===== config.mk =====
export PLATFORM = ihp-sg13g2
export DESIGN_NAME = spi16_master
export DESIGN_NICKNAME = d
export VERILOG_FILES = /design/src/rtl/spi16_master.sv
export SDC_FILE = /design/constraint.sdc
export NUM_CORES = 1
export LEC_CHECK = 0
export ABC_AREA = 1
export BUFFER_PORTS_ARGS = -buffer_cell sg13g2_buf_2
export CORE_UTILIZATION = 23
export DETAILED_ROUTE_END_ITERATION = 7
export GPL_ROUTABILITY_DRIVEN = 1
export PLACE_DENSITY = 0.46
export SYNTH_ARGS = -nofsm -noshare
export SYNTH_HDL_FRONTEND = slang
export SYNTH_SLANG_ARGS = --single-unit
export TNS_END_PERCENT = 100

===== constraint.sdc =====
create_clock -name clk -period 2.5 [get_ports clk]
set_input_delay 0.125 -clock clk [delete_from_list [all_inputs] [get_ports clk]]
set_output_delay 0.125 -clock clk [all_outputs]
set_load 0.01 [all_outputs]

===== src/rtl/spi16_master.sv =====
// 16-bit SPI initiator, mode 0 (CPOL=0, CPHA=0), MSB first, one framed
// transfer per accepted start pulse. Every output comes straight from a flop.
module spi16_master #(
   parameter int CLK_DIV  = 4,
   parameter int CS_SETUP = 2,
   parameter int CS_HOLD  = 2
) (
   input  logic        clk,
   input  logic        reset,
   input  logic        start,
   input  logic [15:0] din,
   output logic [15:0] dout,
   output logic        busy,
   output logic        done,
   output logic        nCS,
   output logic        SCLK,
   output logic        MOSI,
   input  logic        MISO
);

   localparam int DIV_W   = $clog2(CLK_DIV) + 1;
   localparam int GAP_MAX = (CS_SETUP > CS_HOLD) ? CS_SETUP : CS_HOLD;
   localparam int GAP_W   = $clog2(GAP_MAX) + 1;

   localparam logic [DIV_W-1:0] DIV_LOAD   = DIV_W'(CLK_DIV - 1);
   localparam logic [GAP_W-1:0] SETUP_LOAD = GAP_W'(CS_SETUP - 1);
   localparam logic [GAP_W-1:0] HOLD_LOAD  = GAP_W'(CS_HOLD - 1);

   typedef enum logic [1:0] {IDLE, SETUP, SHIFT, HOLD} state_t;

   state_t            state, state_nx;
   logic [DIV_W-1:0]  div_cnt, div_cnt_nx;
   logic [GAP_W-1:0]  gap_cnt, gap_cnt_nx;
   logic [4:0]        bit_cnt, bit_cnt_nx;
   logic [15:0]       tx_sr, tx_sr_nx;
   logic [15:0]       rx_sr, rx_sr_nx;
   logic [15:0]       dout_nx;
   logic              busy_nx, done_nx, ncs_nx, sclk_nx, mosi_nx;

   always_ff @(posedge clk) begin
      if (reset) begin
         state   <= IDLE;
         div_cnt <= '0;
         gap_cnt <= '0;
         bit_cnt <= '0;
         tx_sr   <= '0;
         rx_sr   <= '0;
         dout    <= '0;
         busy    <= 1'b0;
         done    <= 1'b0;
         nCS     <= 1'b1;
         SCLK    <= 1'b0;
         MOSI    <= 1'b0;
      end else begin
         state   <= state_nx;
         div_cnt <= div_cnt_nx;
         gap_cnt <= gap_cnt_nx;
         bit_cnt <= bit_cnt_nx;
         tx_sr   <= tx_sr_nx;
         rx_sr   <= rx_sr_nx;
         dout    <= dout_nx;
         busy    <= busy_nx;
         done    <= done_nx;
         nCS     <= ncs_nx;
         SCLK    <= sclk_nx;
         MOSI    <= mosi_nx;
      end
   end

   always_comb begin
      state_nx   = state;
      div_cnt_nx = div_cnt;
      gap_cnt_nx = gap_cnt;
      bit_cnt_nx = bit_cnt;
      tx_sr_nx   = tx_sr;
      rx_sr_nx   = rx_sr;
      dout_nx    = dout;
      busy_nx    = busy;
      done_nx    = 1'b0;
      ncs_nx     = nCS;
      sclk_nx    = SCLK;
      mosi_nx    = MOSI;

      case (state)
         IDLE: begin
            ncs_nx  = 1'b1;
            sclk_nx = 1'b0;
            busy_nx = 1'b0;
            if (start) begin
               tx_sr_nx   = din;
               mosi_nx    = din[15];
               ncs_nx     = 1'b0;
               busy_nx    = 1'b1;
               bit_cnt_nx = '0;
               gap_cnt_nx = SETUP_LOAD;
               state_nx   = SETUP;
            end
         end

         SETUP: begin
            if (gap_cnt == '0) begin
               div_cnt_nx = DIV_LOAD;
               state_nx   = SHIFT;
            end else begin
               gap_cnt_nx = gap_cnt - GAP_W'(1);
            end
         end

         // Each divider expiry is one SCLK edge; low->high samples MISO,
         // high->low advances MOSI and counts a completed bit.
         SHIFT: begin
            if (div_cnt == '0) begin
               div_cnt_nx = DIV_LOAD;
               sclk_nx    = ~SCLK;
               if (!SCLK) begin
                  rx_sr_nx = {rx_sr[14:0], MISO};
               end else begin
                  bit_cnt_nx = bit_cnt + 5'd1;
                  if (bit_cnt == 5'd15) begin
                     mosi_nx    = 1'b0;
                     gap_cnt_nx = HOLD_LOAD;
                     state_nx   = HOLD;
                  end else begin
                     mosi_nx  = tx_sr[14];
                     tx_sr_nx = {tx_sr[14:0], 1'b0};
                  end
               end
            end else begin
               div_cnt_nx = div_cnt - DIV_W'(1);
            end
         end

         HOLD: begin
            if (gap_cnt == '0) begin
               ncs_nx   = 1'b1;
               dout_nx  = rx_sr;
               done_nx  = 1'b1;
               busy_nx  = 1'b0;
               state_nx = IDLE;
            end else begin
               gap_cnt_nx = gap_cnt - GAP_W'(1);
            end
         end

         default: state_nx = IDLE;
      endcase
   end

endmodule


==> flow_summary_export.csv, run 1 <==
group,metric,value,unit
synthesis,synth_top_area_cell,"dfrbpq_1",
sta,rsz0062_at_grt,"no",
grt,track_usage,0.0387,
die,rows,40,
synthesis,synth_seq_cells,64,
clock_network,cts_root_buffer,"buf_8",
worst_setup_path,crit_fanout,8,
synthesis,synth_mux_area_frac,0,
clock_network,cts_buffers,17,
layout,area.growth.synth_to_final,28.5,%
sta,finalSetupTns,0,ps
worst_setup_path,cpPeakStageDelay,290,ps
sta,setup_viol,0,
drt,viasPerCell,5.06,
sta,timing.slew.headroom,0.871,
worst_setup_path,crit_arrival,1700,ps
clock_network,clock_path_buffers,2,
drt,drcViolationCount,0,
clock_network,cts_sinks,64,
synthesis,synth-simple-area-share,0.235,
placed_design,gp_congestion,0.480,
clock_network,h-tree-depth,4,
placed_design,port-buffer-count,40,
die,nWellTaps,0,
die,core-area,23500,um^2
power_and_ir_drop,irDropWorstVdd,0.00423,V
layout,nets,508,
sta,drv_slew,0,
flow_run,maxCapViolCount,0,
clock_network,hold_buffers,0,
die,dieArea,36500,um^2
die,die_w,191,um
layout,diodes,0,
die,start_util,0.238,
grt,grt_pass1_wl,15700,um
drt,wl,9570,um
die,ios,41,
min_path,hp-class,"input pin to flip-flop",
synthesis,synth_xor_area_frac,0.00259,
synthesis,syn_area,5610,um^2
clock_network,cts_setup_buffers,0,
outcome,status,"finished with violations",
worst_setup_path,crit_required,2670,ps
sta,timing.final.crit_share,0.613,
drt,ant_nets,0,
worst_setup_path,critPathCaptureType,"flip-flop",
drt,drtPass1Iterations,4,
worst_setup_path,cp_top_family,"simple AND/OR/NAND/NOR gates",
placed_design,dpl-instance-area,6440,um^2
synthesis,yosys_warnings,1,
sta,tightest_slew,323,ps
synthesis,synth_comb_area_leader,"simple AND/OR/NAND/NOR gates",
grt,grt_max_degree,17,
synthesis,synth_top_area_share,0.559,
layout,drive_gt1_frac,0.187,
clock_network,insertion_delay,290,ps
outcome,violations,"max-fanout violations",
grt,grt_pass1_vias,2615,
sta,period_minus_slack,1530,ps
drt,drtIter0Drc,68,
worst_setup_path,path_cells,"nor2_2 > nand2b_2 > nand2_2 > nor2_2 > nand2_2 > nor2b_2 > buf_1 > nor2_1 > nor2_1",
synthesis,yosys-top-cells-area,"dfrbpq_1 56%, a21oi_1 7.1%, nand2_1 7.0%, o21ai_1 6.1%, nor2_2 4.9%",
sta,clock.fmax,653,MHz
worst_setup_path,cp_slowest_cell,"dfrbpq_1",
grt,antenna_found_initial,0,
synthesis,synth_compound_area_frac,0.133,
clock_network,cts_resized,0,
synthesis,syn_avg_cell_area,15.6,um^2
power_and_ir_drop,pwr_density_cell,528,nW/um^2
worst_setup_path,startpoint_type,"flip-flop",
clock_network,clkTransAtPathRegs,30,ps
layout,design_area,7200,um^2
power_and_ir_drop,p_leak,1050,nW
synthesis,synth_seq_area_share,0.559,
placed_design,dp_hpwl,7330,um
synthesis,synth.distinct_cells,24,
synthesis,syn_inst,360,
sta,skew,7.68,ps
power_and_ir_drop,power.total,3.80,mW
worst_setup_path,worst-path-buf-inv,1,
clock_network,cts_tree,"built",
sta,report.final.hold_viol_count,0,
drt,route.vias.total,2458,
drt,wl_per_cell,19.7,um
sta,drv_fanout,1,
worst_setup_path,critPathKind,"flip-flop to flip-flop",
die,die_h,191,um
sta,hold_ws,44.7,ps
grt,grt_overflow,0,
## per-layer routing
| layer | share of wire | global-route usage | wire, um | up-vias |
|---|---|---|---|---|
| Metal1 | - | - | - | 1391 |
| Metal2 | 0.49 | 0.0869 | 4730 | 1058 |
| Metal3 | 0.50 | 0.0694 | 4770 | 9 |
| Metal4 | 0.0074 | 0 | 71 | 0 |
| Metal5 | 0 | 0 | 0 | - |
## Yosys cell counts (all sizes together)
master	number
a21oi	44
and3	1
buf	17
dfrbpq	64
inv	43
nand2	58
nand2b	2
nand3	19
nand4	2
nor2	47
nor2b	18
nor3	5
o21ai	38
tiehi	1
xnor2	1
## worst reg2reg max path, stage by stage (launching register included)
cell and delay, ps:
dfrbpq_1 290, nor2_2 90, nand2b_2 60, nand2_2 80, nor2_2 110, nand2_2 150, nor2b_2 250, buf_1 260
nor2_1 70, nor2_1 60
## flip-flops by register name (all words and copies together), names as in the netlist
name     cells
state        2
MOSI         1
bit_cnt      5
tx_sr       15
gap_cnt      2
div_cnt      3
rx_sr       16
SCLK         1
dout        16
done         1
busy         1
nCS          1
## where the power goes
group / switching, mW / total, mW / internal, mW
combinational: 0.422 / 0.689 / 0.267
sequential: 0.105 / 1.80 / 1.69
clock: 0.363 / 1.32 / 0.955
## layout make-up
| cell class | instances | area (um^2) |
|---|---|---|
| Clock buffer | 17 | 749 |
| Fill cell | 1589 | 16300 |
| Inverter | 43 | 241 |
| Multi-Input combinational cell | 235 | 2080 |
| Sequential cell | 64 | 3140 |
| Tie cell | 64 | 464 |
| Timing Repair Buffer | 63 | 539 |
## through the flow
stage / utilization / setup WS, ps / instances
final: 0.306 / 968 / 486
after CTS: 0.306 / 963 / 485
after global routing: 0.306 / 773 / 486
after detailed placement: 0.274 / 967 / 468
after floorplan: - / 1430 / 423
after global placement: 0.274 / 1040 / 468
## logic make-up after synthesis
group           after synthesis
flops                        64
xor+xnor                      1
buf+inv                      60
compound gates               82
simple gates                152
other cells                   1
## layout by cell type, fill, tap and decap left out, types with 2 or more instances in the layout
cell type   n
nor2_2     25
inv_1      41
buf_2      40
buf_1      22
dfrbpq_1   64
nand3_1    19
nand2_2     4
nor3_1      4
nand2_1    54
buf_16     16
tiehi      64
nor2_1     22
nor2b_1    17
nand4_1     2
o21ai_1    38
a21oi_1    44
## final timing paths
path                                        startpoint                     to  depth (start not counted)  slack, ps
worst min register to register  rx_sr[15]$_SDFFE_PP0P_  dout[15]$_SDFFE_PP0P_                          2        290
worst max-delay path             state[1]$_SDFFE_PP0P_  tx_sr[0]$_SDFFE_PP0P_                          9        970
worst min-delay path                              MISO  rx_sr[0]$_SDFFE_PP0P_                          3         40
worst max register to register   state[1]$_SDFFE_PP0P_  tx_sr[0]$_SDFFE_PP0P_                          9        970
(Power assumes the default switching activity.)
==> run 2, diff against run 1 <==
--- a/config.mk
+++ b/config.mk
@@ -10,7 +10,7 @@
 export CORE_UTILIZATION = 23
 export DETAILED_ROUTE_END_ITERATION = 7
 export GPL_ROUTABILITY_DRIVEN = 1
-export PLACE_DENSITY = 0.46
+export PLACE_DENSITY = 0.47
 export SYNTH_ARGS = -nofsm -noshare
 export SYNTH_HDL_FRONTEND = slang
 export SYNTH_SLANG_ARGS = --single-unit
==> constraint.sdc (replaced) <==
create_clock -name clk -period 1.4 [get_ports clk]
set_input_delay 0.07 -clock clk [delete_from_list [all_inputs] [get_ports clk]]
set_output_delay 0.07 -clock clk [all_outputs]
set_load 0.01 [all_outputs]
==> flow_summary_export.csv, run 2 (same netlist as run 1, synthesis figures left out) <==
group,metric,value,unit
clock_network,clock_path_buffers,2,
sta,clock.fmax,805,MHz
clock_network,cts_tree,"built",
grt,grt_max_degree,17,
sta,skew,6.41,ps
worst_setup_path,cp_top_family,"simple AND/OR/NAND/NOR gates",
worst_setup_path,crit_arrival,1410,ps
grt,antenna_found_initial,0,
grt,track_usage,0.0388,
outcome,status,"finished with violations",
die,nWellTaps,0,
clock_network,cts_setup_buffers,0,
layout,final_cell_mix,"64 x dfrbpq_1, 64 x tiehi, 54 x nand2_1, 44 x a21oi_1, 44 x buf_2",
worst_setup_path,crit_fanout,8,
worst_setup_path,cpPeakStageDelay,280,ps
drt,drtPass1Iterations,4,
die,dieArea,36500,um^2
drt,metal3_length,4790,um
die,die_w,191,um
sta,finalSetupTns,0,ps
layout,fin_cells,500,
die,core-area,23500,um^2
grt,grt_pass1_vias,2651,
die,start_util,0.238,
sta,timing.slew.headroom,0.918,
layout,drive_gt1_frac,0.196,
placed_design,dp_cells,481,
layout,final_util,0.313,
worst_setup_path,startpoint_type,"flip-flop",
die,ios,41,
drt,route.vias.total,2462,
placed_design,port-buffer-count,40,
drt,drtIter0Drc,89,
layout,nets,522,
worst_setup_path,worst-path-buf-inv,1,
sta,drv_slew,0,
grt,grt_overflow,0,
clock_network,h-tree-depth,4,
power_and_ir_drop,pwr_density_cell,934,nW/um^2
drt,metal4_length,47,um
power_and_ir_drop,power.total,6.88,mW
flow_run,maxCapViolCount,0,
layout,area.growth.synth_to_final,31.3,%
worst_setup_path,crit_required,1570,ps
layout,diodes,0,
layout,design_area,7360,um^2
sta,period_minus_slack,1240,ps
min_path,hp-class,"input pin to flip-flop",
placed_design,dpl-instance-area,6580,um^2
worst_setup_path,critPathCaptureType,"flip-flop",
worst_setup_path,cp_slowest_cell,"dfrbpq_1",
grt,grt_pass1_wl,15700,um
sta,rsz0062_at_grt,"no",
sta,drv_fanout,1,
power_and_ir_drop,irDropWorstVdd,0.0138,V
outcome,violations,"max-fanout violations",
clock_network,cts_sinks,64,
drt,wl_per_cell,19.6,um
die,rows,40,
sta,timing.final.crit_share,0.887,
layout,top_regs,"dout x16, rx_sr x16, tx_sr x15",
layout,fillers,1617,
worst_setup_path,critPathKind,"flip-flop to flip-flop",
die,die_h,191,um
power_and_ir_drop,p_leak,1040,nW
clock_network,clkTransAtPathRegs,30,ps
clock_network,insertion_delay,290,ps
drt,drcViolationCount,0,
drt,ant_nets,0,
worst_setup_path,path_cells,"nor2_2 > nand2b_2 > nand2_2 > nor2_2 > nand2_2 > nor2b_2 > buf_2 > nor2_1 > nor2_1",
drt,wl,9800,um
placed_design,dp_hpwl,7640,um
placed_design,gp_congestion,0.487,
clock_network,cts_buffers,17,
sta,report.final.hold_viol_count,0,
sta,setup_viol,0,
clock_network,cts_root_buffer,"buf_8",
drt,viasPerCell,4.92,
drt,metal2_length,4970,um
sta,tightest_slew,205,ps
[run 2: changes by cell type in the layout (fill, tap and decap cells not counted), sizes merged]
cell,previous run,this run
buf,79,92
dlygate4sd3,1,2
[run 2: worst paths after layout]
check / start / end / slack, ps / depth (start not counted)
setup / recovery: state[1]$_SDFFE_PP0P_ / tx_sr[2]$_SDFFE_PP0P_ / 160 / 9
hold / removal: start / nCS$_SDFFE_PP1P_ / 50 / 3
setup reg to reg: state[1]$_SDFFE_PP0P_ / tx_sr[2]$_SDFFE_PP0P_ / 160 / 9
hold reg to reg: rx_sr[15]$_SDFFE_PP0P_ / rx_sr[15]$_SDFFE_PP0P_ / 280 / 2
[run 2: what timing repair did]
action,in CTS,in global routing
hold buffers,2,0
hold endpoints to repair,4,0
resized for setup,0,0
[run 2: worst min-delay path, stage by stage]
cell and delay, ps:
buf_2 60, nand2b_2 100, nand3_1 70
[run 2: layout make-up]
cell class / count / area [um^2] / share of cell area
sequential: 64 / 3140 / 0.426
timing repair buffer: 77 / 697 / 0.0946
inverter: 43 / 241 / 0.0328
tie: 64 / 464 / 0.0631
clock buffer: 17 / 749 / 0.102
multi-input combinational: 235 / 2080 / 0.282
[run 2: where the power goes]
group          switching [mW]  internal (mW)  total, mW
registers               0.186           3.02       3.21
clock network           0.645           1.71       2.35
logic                   0.768          0.550       1.32
[run 2: stage by stage]
step,setup slack [ps],hold WS (ps)
after floorplan,331,197
after global placement,183,275
after detailed placement,156,279
after CTS,142,27.1
after global routing,29.4,36.7
final,158,46.1
[run 2: routing by layer]
layer,global-route usage,up-vias,part of all wire
Metal5,0,-,0
Metal4,0.000367,0,0.0048
Metal3,0.0691,14,0.49
Metal2,0.0871,1020,0.51
Metal1,-,1428,-
